<file path="config.mk">
export PLATFORM = ihp-sg13g2
export DESIGN_NAME = mdu
export DESIGN_NICKNAME = d
export VERILOG_FILES = /design/src/rtl/mdu_pkg.sv /design/src/rtl/mdu_iter.sv /design/src/rtl/mdu.sv
export SDC_FILE = /design/constraint.sdc
export NUM_CORES = 1
export LEC_CHECK = 0
export BUFFER_PORTS_ARGS = -buffer_cell sg13g2_buf_2
export CELL_PAD_IN_SITES_DETAIL_PLACEMENT = 1
export CELL_PAD_IN_SITES_GLOBAL_PLACEMENT = 1
export CORE_ASPECT_RATIO = 1.75
export CORE_MARGIN = 18
export CORE_UTILIZATION = 32
export CTS_BUF_LIST = sg13g2_buf_4 sg13g2_buf_8
export DETAILED_ROUTE_END_ITERATION = 12
export HOLD_SLACK_MARGIN = 0.08
export PLACE_DENSITY_LB_ADDON = 0.1
export SYNTH_ARGS = -nofsm -noshare
export SYNTH_HDL_FRONTEND = slang
export SYNTH_HIERARCHICAL = 1
export SYNTH_SLANG_ARGS = --single-unit
</file>
<file path="constraint.sdc">
create_clock -name clk -period 3.48 [get_ports clk]
set_input_delay 0.87 -clock clk [delete_from_list [all_inputs] [get_ports clk]]
set_output_delay 0.87 -clock clk [all_outputs]
set_load 0.05 [all_outputs]
</file>
<file path="src/rtl/mdu_pkg.sv">
// Shared definitions for the iterative multiply/divide unit: op encodings and FSM states.
package mdu_pkg;

  localparam int unsigned OP_W = 3;

  localparam logic [OP_W-1:0] OP_MULTU = 3'b000;
  localparam logic [OP_W-1:0] OP_MULT  = 3'b001;
  localparam logic [OP_W-1:0] OP_DIVU  = 3'b010;
  localparam logic [OP_W-1:0] OP_DIV   = 3'b011;
  localparam logic [OP_W-1:0] OP_MTHI  = 3'b100;
  localparam logic [OP_W-1:0] OP_MTLO  = 3'b101;

  typedef enum logic [1:0] {
    IDLE = 2'd0,
    RUN  = 2'd1,
    FIX  = 2'd2
  } state_t;

endpackage

</file>
<file path="src/rtl/mdu_iter.sv">
// Single iteration of the mdu datapath: one shift-add multiply step or one
// restoring shift-subtract divide step on magnitudes.
module mdu_iter #(
  parameter int unsigned WIDTH = 32
) (
  input  logic [2*WIDTH-1:0] acc,
  input  logic [WIDTH-1:0]   opnd,
  input  logic               is_div,
  output logic [2*WIDTH-1:0] acc_next,
  output logic               q_bit
);

  localparam int unsigned W1 = WIDTH + 1;

  logic [WIDTH:0] sum;
  logic [WIDTH:0] partial;
  logic [WIDTH:0] diff;

  // Multiply: add multiplicand into the upper half when the low bit is set, then shift right.
  // Divide: shift remainder left, trial-subtract divisor; quotient bit is returned separately
  // and the low bit of acc_next is left zero for the caller to fill.
  always_comb begin
    sum      = {1'b0, acc[2*WIDTH-1:WIDTH]} + (acc[0] ? {1'b0, opnd} : W1'(0));
    partial  = acc[2*WIDTH-1:WIDTH-1];
    diff     = partial - {1'b0, opnd};
    q_bit    = 1'b0;
    acc_next = {sum, acc[WIDTH-1:1]};
    if (is_div) begin
      q_bit    = ~diff[WIDTH];
      acc_next = {(diff[WIDTH] ? partial[WIDTH-1:0] : diff[WIDTH-1:0]), acc[WIDTH-2:0], 1'b0};
    end
  end

endmodule

</file>
<file path="src/rtl/mdu.sv">
// Iterative multiply/divide unit with HI/LO registers and a start/busy/done handshake.
module mdu
  import mdu_pkg::*;
#(
  parameter int unsigned WIDTH = 32
) (
  input  logic             clk,
  input  logic             rst_n,
  input  logic             start,
  input  logic [2:0]       op,
  input  logic [WIDTH-1:0] a,
  input  logic [WIDTH-1:0] b,
  output logic             busy,
  output logic             done,
  output logic [WIDTH-1:0] hi,
  output logic [WIDTH-1:0] lo
);

  localparam int unsigned W2 = 2 * WIDTH;
  localparam int unsigned CW = $clog2(WIDTH + 1);

  state_t          state, state_d;
  logic [CW-1:0]   cnt, cnt_d;
  logic [W2-1:0]   acc, acc_d;
  logic [WIDTH-1:0] opnd, opnd_d;
  logic [WIDTH-1:0] a_raw, a_raw_d;
  logic            is_div, is_div_d;
  logic            neg_q, neg_q_d;
  logic            neg_r, neg_r_d;
  logic            b_zero, b_zero_d;
  logic [WIDTH-1:0] hi_d, lo_d;
  logic            busy_d, done_d;

  logic [W2-1:0]   iter_acc;
  logic            iter_q;
  logic            sgn_op, a_neg, b_neg;
  logic [WIDTH-1:0] mag_a, mag_b;
  logic [W2-1:0]   prod;
  logic [WIDTH-1:0] quo, rem;

  mdu_iter #(.WIDTH(WIDTH)) u_iter (
    .acc      (acc),
    .opnd     (opnd),
    .is_div   (is_div),
    .acc_next (iter_acc),
    .q_bit    (iter_q)
  );

  // Operand magnitudes and signs for the incoming request.
  always_comb begin
    sgn_op = (op == OP_MULT) || (op == OP_DIV);
    a_neg  = sgn_op & a[WIDTH-1];
    b_neg  = sgn_op & b[WIDTH-1];
    mag_a  = a_neg ? (~a + WIDTH'(1)) : a;
    mag_b  = b_neg ? (~b + WIDTH'(1)) : b;
  end

  // Sign correction of the unsigned result held in the accumulator.
  always_comb begin
    prod = neg_q ? (~acc + W2'(1)) : acc;
    quo  = neg_q ? (~acc[WIDTH-1:0] + WIDTH'(1)) : acc[WIDTH-1:0];
    rem  = neg_r ? (~acc[W2-1:WIDTH] + WIDTH'(1)) : acc[W2-1:WIDTH];
  end

  // Next-state and next-register values.
  always_comb begin
    state_d  = state;
    cnt_d    = cnt;
    acc_d    = acc;
    opnd_d   = opnd;
    a_raw_d  = a_raw;
    is_div_d = is_div;
    neg_q_d  = neg_q;
    neg_r_d  = neg_r;
    b_zero_d = b_zero;
    hi_d     = hi;
    lo_d     = lo;
    done_d   = 1'b0;

    unique case (state)
      IDLE: begin
        if (start) begin
          case (op)
            OP_MULTU, OP_MULT: begin
              state_d  = RUN;
              cnt_d    = '0;
              is_div_d = 1'b0;
              opnd_d   = mag_a;
              acc_d    = {{WIDTH{1'b0}}, mag_b};
              neg_q_d  = a_neg ^ b_neg;
              neg_r_d  = 1'b0;
              b_zero_d = 1'b0;
              a_raw_d  = a;
            end
            OP_DIVU, OP_DIV: begin
              state_d  = RUN;
              cnt_d    = '0;
              is_div_d = 1'b1;
              opnd_d   = mag_b;
              acc_d    = {{WIDTH{1'b0}}, mag_a};
              neg_q_d  = a_neg ^ b_neg;
              neg_r_d  = a_neg;
              b_zero_d = (b == '0);
              a_raw_d  = a;
            end
            OP_MTHI: hi_d = a;
            OP_MTLO: lo_d = a;
            default: ;
          endcase
        end
      end
      RUN: begin
        acc_d = iter_acc | W2'(iter_q);
        cnt_d = cnt + CW'(1);
        if (cnt == CW'(WIDTH - 1)) begin
          state_d = FIX;
        end
      end
      FIX: begin
        state_d = IDLE;
        done_d  = 1'b1;
        if (!is_div) begin
          hi_d = prod[W2-1:WIDTH];
          lo_d = prod[WIDTH-1:0];
        end else if (b_zero) begin
          hi_d = a_raw;
          lo_d = '1;
        end else begin
          hi_d = rem;
          lo_d = quo;
        end
      end
      default: state_d = IDLE;
    endcase

    busy_d = (state_d != IDLE);
  end

  // State and datapath registers; reset discards any in-flight operation.
  always_ff @(posedge clk) begin
    if (!rst_n) begin
      state  <= IDLE;
      cnt    <= '0;
      acc    <= '0;
      opnd   <= '0;
      a_raw  <= '0;
      is_div <= 1'b0;
      neg_q  <= 1'b0;
      neg_r  <= 1'b0;
      b_zero <= 1'b0;
      hi     <= '0;
      lo     <= '0;
      busy   <= 1'b0;
      done   <= 1'b0;
    end else begin
      state  <= state_d;
      cnt    <= cnt_d;
      acc    <= acc_d;
      opnd   <= opnd_d;
      a_raw  <= a_raw_d;
      is_div <= is_div_d;
      neg_q  <= neg_q_d;
      neg_r  <= neg_r_d;
      b_zero <= b_zero_d;
      hi     <= hi_d;
      lo     <= lo_d;
      busy   <= busy_d;
      done   <= done_d;
    end
  end

endmodule
</file>
==> results of run 1 <==
==> worst max-delay path, delay by kind of cell, from the launching register on <==
| kind | cells | cell delay [ps] |
|---|---|---|
| xor gates and xnor gates | 1 | 120 |
| DFF | 1 | 250 |
| AOI/OAI and AO/OA | 10 | 1300 |
| muxes | 1 | 110 |
| buffers and inverters | 3 | 410 |
| and+or+nand+nor | 6 | 940 |
==> worst min path at each step <==
stage                   from  endpoint  slack [ps]  cells past startpoint
floorplan           opnd[10]  opnd[10]         260                      2
global placement      cnt[5]  state[1]         280                      1
detailed placement    cnt[5]  state[1]         280                      1
CTS                 a_raw[3]  a_raw[3]         300                      2
global route        a_raw[6]  a_raw[6]         320                      2
finish              a_raw[7]  a_raw[7]         300                      2
==> per-layer routing <==
layer / global-route usage, % / routed length, um
Metal3: 15.56 / 49010
Metal5: 0 / 73
Metal4: 1.062 / 10400
Metal2: 34.65 / 78160
==> repair_timing <==
item,CTS,global route
resized for setup,0,5
setup buffers,0,10
endpoints found under the setup margin,0,23
==> registers in the layout, summed over array words and instances (netlist names) <==
name	count
state	2
cnt	6
a_raw	32
b_zero	1
busy	1
hi	32
lo	32
done	1
acc	64
opnd	32
neg_r	1
neg_q	1
is_div	1
==> stage by stage <==
| step | setup WS, ps | utilization, % | instances |
|---|---|---|---|
| floorplan | 609.4 | - | 3075 |
| global placement | 236.5 | 33.46 | 3138 |
| detailed placement | 124.6 | 33.46 | 3138 |
| CTS | 113.6 | 34.17 | 3175 |
| global route | -32.88 | 34.26 | 3185 |
| finish | 211.6 | 34.26 | 3185 |
==> placed cells by master, fill, tap and decap left out, drive strengths merged, types with 55 or more instances in the layout <==
cell type,count
nand2b,60
a221oi,55
mux2,104
nor2,202
nand3,130
a21oi,302
dfrbpq,206
buf,491
inv,103
xnor2,151
a22oi,73
nand2,334
nor3,70
xor2,56
tiehi,206
o21ai,272
==> layout make-up <==
cell class                 instances  area share [%]
clock buffer                      33           1.983
tie                              206           3.809
clock inverter                     4         0.09246
inverter                          99           1.382
sequential                       206           25.72
multi-input combinational       2179           57.71
timing repair buffer             458           9.297
==> cells by family (layout without fill, tap and decap cells) <==
kind of cell	after synthesis	in the layout	synth area share [%]
other	1	206	0.01959
buffers and inverters	484	594	11.65
xor gates and xnor gates	207	207	8.110
DFF	206	206	27.24
and+or+nand+nor	1118	1118	27.43
muxes	104	104	5.098
AOI/OAI and AO/OA	750	750	20.46
==> Yosys cell counts, drive strengths merged <==
| library cell | instances |
|---|---|
| buf | 385 |
| nand2 | 334 |
| a21oi | 302 |
| o21ai | 272 |
| dfrbpq | 206 |
| nor2 | 202 |
| xnor2 | 151 |
| nand3 | 130 |
| mux2 | 104 |
| inv | 99 |
| a22oi | 73 |
| nor3 | 70 |
| nand2b | 60 |
| xor2 | 56 |
| a221oi | 55 |
| nor4 | 54 |
| nand4 | 50 |
| a21o | 48 |
| and2 | 46 |
| and3 | 40 |
| or2 | 34 |
| nor2b | 28 |
| or4 | 23 |
| nand3b | 20 |
| or3 | 18 |
| and4 | 9 |
| tiehi | 1 |
==> power by group <==
part           total, mW  switching [mW]  internal (mW)
combinational       1.33           0.888          0.439
sequential          3.40          0.0916           3.31
clock               1.45           0.735          0.709
total               6.17            1.72           4.45
==> out/metrics.cfg, run 1 <==
[timing]
tightestPinTransition_ps=743.3
report.final.hold_viol_count=0
final-max-slew-violation-count=0
drv_fanout=0
setup_viol=0
relSlewSlack_pct=70.36
final_min_period_over_clock_period_pct=93.92
hold_ws_ps=297.5
clock-skew-final_ps=13.94
min_period_ps=3268
fin_setup_tns_ps=0
max_freq_mhz=306.0

[layout]
regArea_um2=10100
drive_gt1_share_pct=8.571
layout.nets=3252
final_area_um2=39250
multi_input_comb_area_um2=22650
layout-area-overhead-vs-synth_pct=5.920
fillers=8723
diodes=0

[clock_network]
clock_tree.root_cell=sg13g2_buf_8
worstSkewPairLatency_ps=310
cts_sinks=206
cts.hold.buffers_added=0
clkSlewWorstSetupHoldPaths_ps=40
cts_made_buffers=32
cts.path.max_buffers=3
cts_tree=done
cts_max_level=2

[worst_setup_path]
cp_cell_sequence=buf_4 > a21o_1 > nand4_1 > nor4_2 > nand3_1 > o21ai_1 > buf_2 > a21o_1 > a21o_1 > nand2b_2 > a221oi_1 > o21ai_1 > buf_2 > a221oi_1 > or3_1 > o21ai_1 > a21o_1 > xnor2_1 > mux2_1 > nand2_1 > a21oi_1
criticalPathCategory=flop to flop
cp-start-kind=flop
critical_path_peak_fanout=8
regToRegSetupSlack_ps=210
worstPathRequired_ps=3650
worstRegToRegCells=21
reg2reg_from=acc[0]
critPathSlowestCell=sg13g2_nor4_2
timing.critical_path.from=acc[0]
critical_path.endpoint_type=flop
worst_ep_arrival_time_ps=3440
worst_path_most_repeated_cell=sg13g2_a21o_1
cp_slowest_stage_delay_ps=260
r2r-end=acc[61]
worstSetupEndpoint=acc[61]

[power_and_ir_drop]
pleak_nw=4531
total_power_mw=6.175
powerDensity_nw_per_um2=157.3
worst_ir_drop_vdd_v=0.005147

[route]
first_iter_violations=2102
final_antenna_net_count=0
via_to_cell_ratio=7.122
post-route-drc-count=0
wl_per_cell_um=43.22
drt_wl_total_mm=137.6
drt_pass1_iterations=7
route.vias.total=22680

[synth]
synthDominantAreaCellType=sg13g2_dfrbpq_1
post_synth_instance_area_um2=37050
synth.yosys.seq_area_share_pct=27.24
synth.top_cells.by_area=sg13g2_dfrbpq_1 27%, sg13g2_o21ai_1 6.7%, sg13g2_a21oi_1 6.6%
yosysTopAreaCellShare_pct=27.24
synthesis.yosys.warnings=4
ys_seq_elements=206
synth_cell_type_count=39
synthesis.instances=2870
post_synth.cell_area_avg_um2=12.91

[floorplan]
floorplan.die.width_um=293.2
floorplan.die.height_um=486.2
floorplan.rows=118
dieArea_um2=142600
coreArea_um2=114500
taps=0
initial_core_util_pct=32.35
ios=136

[placement]
gpl.final_weighted_congestion=0.5430
hpwlAfterDp_mm=115.8
placement.io_buffers=135
post_dp_cell_area_um2=38330

[outcome]
status=completed

[run]
maxCapViolations=0

[global_routing]
grt_start_max_net_pins=9
grt_antenna_before_repair=0
via_count_of_the_first_global_routing_pass=21680
globalRouteTotalUtil_pct=12.33
globalRoute.totalOverflow=0
grt_pass1_wl_mm=191.4

[hold_path]
timing.hold.worst.class=flop to flop

Power figures use the tool's default switching activity.
==> inputs of run 2 (changes only) <==
--- a/config.mk
+++ b/config.mk
@@ -5,7 +5,6 @@
 export SDC_FILE = /design/constraint.sdc
 export NUM_CORES = 1
 export LEC_CHECK = 0
-export BUFFER_PORTS_ARGS = -buffer_cell sg13g2_buf_2
 export CELL_PAD_IN_SITES_DETAIL_PLACEMENT = 1
 export CELL_PAD_IN_SITES_GLOBAL_PLACEMENT = 1
 export CORE_ASPECT_RATIO = 1.75
@@ -13,6 +12,8 @@
 export CORE_UTILIZATION = 32
 export CTS_BUF_LIST = sg13g2_buf_4 sg13g2_buf_8
 export DETAILED_ROUTE_END_ITERATION = 12
+export DONT_BUFFER_PORTS = 1
+export GPL_ROUTABILITY_DRIVEN = 0
 export HOLD_SLACK_MARGIN = 0.08
 export PLACE_DENSITY_LB_ADDON = 0.1
 export SYNTH_ARGS = -nofsm -noshare
==> run 2 against run 1 <==
Fmax shrank 1.4%. Largest power group unchanged. Flip-flop and latch count is the same. Power decreased by 1.4%. Clock skew grew 2.8 ps. Clock-buffer cell count grew 1. Non-clock buffer count is 119 lower. Sequential power about the same. Wire length increased by 1.4%. Die area unchanged. Global-route usage grew 0.22 points. Final area fell by 2.7%. Sequential share of layout area is 0.69 points higher.
==> out/metrics.cfg, run 2 (synthesis results as in run 1) <==
[outcome]
status=completed

[floorplan]
coreArea_um2=114500  ; unchanged
ios=136  ; unchanged
taps=0  ; unchanged
floorplan.die.height_um=486.2  ; unchanged
floorplan.rows=118  ; unchanged
initial_core_util_pct=32.35  ; unchanged
dieArea_um2=142600  ; unchanged
floorplan.die.width_um=293.2  ; unchanged

[power_and_ir_drop]
p_sw_mw=1.635  ; -4.7%
power.internal_mw=4.448  ; -0.15%
powerDensity_nw_per_um2=159.4  ; +1.3%
pleak_nw=4608  ; +1.7%
total_power_mw=6.088  ; -1.4%
worst_ir_drop_vdd_v=0.01347  ; +160%
clock_network_fraction_of_total_power_pct=24.0  ; +0.5 points
netSwitchingFraction_pct=26.85  ; -0.93 points
p_comb_share_pct=19.8  ; -1.7 points
share_seq_of_total_power_pct=56.2  ; +1.2 points

[route]
post-route-drc-count=0  ; unchanged
drt_pass1_iterations=5  ; -2
final_antenna_net_count=0  ; unchanged
route.vias.total=22040  ; -2.8%
first_iter_violations=2312  ; +10%
wl_per_cell_um=45.53  ; +5.3%
drt_wl_total_mm=139.6  ; +1.4%
via_to_cell_ratio=7.186  ; +0.89%

[layout]
diodes=0  ; unchanged
largest_register=acc
fillers=8683  ; -0.46%
layout-area-overhead-vs-synth_pct=3.104
multi_input_comb_area_um2=22680  ; +0.14%
largest_register_ffs=64  ; unchanged
layout.cells.most_common_list=332 x sg13g2_nand2_1, 320 x sg13g2_buf_1, 272 x sg13g2_o21ai_1
mostFrequentLayoutCell=sg13g2_nand2_1
finish.utilization_pct=33.35  ; -0.91 points
layout.nets=3133  ; -3.7%
drive_gt1_share_pct=4.500  ; -4.1 points
final_cell_count_no_fill=3067  ; -3.7%
regArea_um2=10090  ; about the same

[timing]
hold_ws_ps=304.3  ; +6.831 ps
report.final.hold_viol_count=0  ; unchanged
min_period_ps=3315  ; +47.07 ps
tightestPinTransition_ps=657.6  ; -85.67 ps
final-max-slew-violation-count=0  ; unchanged
final_min_period_over_clock_period_pct=95.27  ; +1.4 points
max_freq_mhz=301.6  ; -1.4%
relSlewSlack_pct=73.77  ; +3.4 points
setup_viol=0  ; unchanged
fin_setup_tns_ps=0  ; unchanged
clock-skew-final_ps=16.75  ; +2.805 ps
drv_fanout=0  ; unchanged

[clock_network]
cts_made_buffers=32  ; unchanged
cts.path.max_buffers=3  ; unchanged
cts_max_level=2  ; unchanged
cts_sinks=206  ; unchanged
clock_tree.root_cell=sg13g2_buf_8
cts_tree=done
worstSkewPairLatency_ps=320  ; about the same
clkSlewWorstSetupHoldPaths_ps=40  ; about the same

[placement]
numPlacedInstances=2994  ; -4.6%
hpwlAfterDp_mm=116.4  ; +0.49%
placement.io_buffers=0  ; -100%

[hold_path]
hold_path_depth=1  ; -1
timing.hold.worst.class=flop to flop

[worst_setup_path]
cp-start-kind=flop
worstPathRequired_ps=3670  ; +20 ps
worstRegToRegCells=27  ; +29%
critical_path.endpoint_type=flop
worst_ep_arrival_time_ps=3510  ; +70 ps
criticalPathCategory=flop to flop
critical_path_peak_fanout=8  ; unchanged

[global_routing]
globalRoute.totalOverflow=0  ; unchanged
grt_pass1_wl_mm=192.7  ; +0.65%
grt_start_max_net_pins=57  ; +48
globalRouteTotalUtil_pct=12.55  ; +0.22 points
grt_antenna_before_repair=1  ; +1
via_count_of_the_first_global_routing_pass=21070  ; -2.8%

[run]
maxCapViolations=0  ; unchanged

run 2: cell types whose count changed in the layout (fill, tap and decap cells not counted), moves of 2 or more:
cell and delta:
sg13g2_buf_1 +21, sg13g2_buf_2 -141, sg13g2_buf_4 -2, sg13g2_buf_8 +4
sg13g2_dfrbpq_1 +2, sg13g2_dfrbpq_2 -2, sg13g2_inv_2 +2, sg13g2_nand2_1 -2
sg13g2_nand2_2 +2, sg13g2_nor4_1 -2, sg13g2_nor4_2 +2
run 2: per-stage QoR:
stage / area [um^2] / setup WS (ps)
after floorplan: 38540 / 609.4
after global placement: 37050 / 223.0
after detailed placement: 37050 / 46.46
after CTS: 37880 / 46.01
after global routing: 38200 / -45.92
final: 38200 / 164.6
run 2: routing by layer:
metal / track usage, % / routed length, um
Metal2: 34.75 / 77930
Metal3: 15.59 / 49530
Metal4: 1.914 / 12150
Metal5: 0 / 14
run 2: final cells by class:
class | count | area share [%]
clock buffer | 34 | 2.099
clock inverter | 4 | 0.07124
inverter | 99 | 1.420
multi-input combinational | 2179 | 59.37
sequential | 206 | 26.42
tie | 206 | 3.913
timing repair buffer | 339 | 6.711
run 2: path summary, 6_finish.rpt:
path	start	endpoint	slack (ps)
setup / recovery	opnd[16]	acc[56]	160
setup reg to reg	opnd[16]	acc[56]	160
hold / removal	cnt[5]	state[1]	300
hold reg to reg	cnt[5]	state[1]	300
run 2: timing repair:
action	CTS	global route
gates resized for setup	0	7
setup buffers	0	35
hold buffers	0	0
setup endpoints to repair	0	33
run 2: power groups by stage:
stage / logic, mW / registers (mW) / clock network (mW)
after floorplan: 0.958 / 3.39 / 0
after global placement: 1.16 / 3.46 / 0
after detailed placement: 1.17 / 3.46 / 0
after CTS: 1.18 / 3.42 / 1.46
after global routing: 1.31 / 3.43 / 1.56
final: 1.20 / 3.42 / 1.46
run 2: critical path, stage by stage (launching register included):
cell	delay (ps)
sg13g2_dfrbpq_1	290
sg13g2_a21o_1	180
sg13g2_a221oi_1	250
sg13g2_nor4_1	100
sg13g2_nor3_1	280
sg13g2_nand2_1	120
sg13g2_a22oi_1	170
sg13g2_o21ai_1	110
sg13g2_a21o_1	150
sg13g2_a221oi_1	140
sg13g2_buf_2	140
sg13g2_buf_1	80
sg13g2_buf_1	70
sg13g2_buf_1	60
sg13g2_buf_1	60
sg13g2_buf_1	70
sg13g2_buf_1	70
sg13g2_buf_1	60
sg13g2_buf_1	60
sg13g2_buf_1	70
sg13g2_buf_1	90
sg13g2_buf_1	70
sg13g2_buf_1	70
sg13g2_buf_1	90
sg13g2_xnor2_1	100
sg13g2_mux2_1	110
sg13g2_nand2_1	50
sg13g2_a21oi_1	70
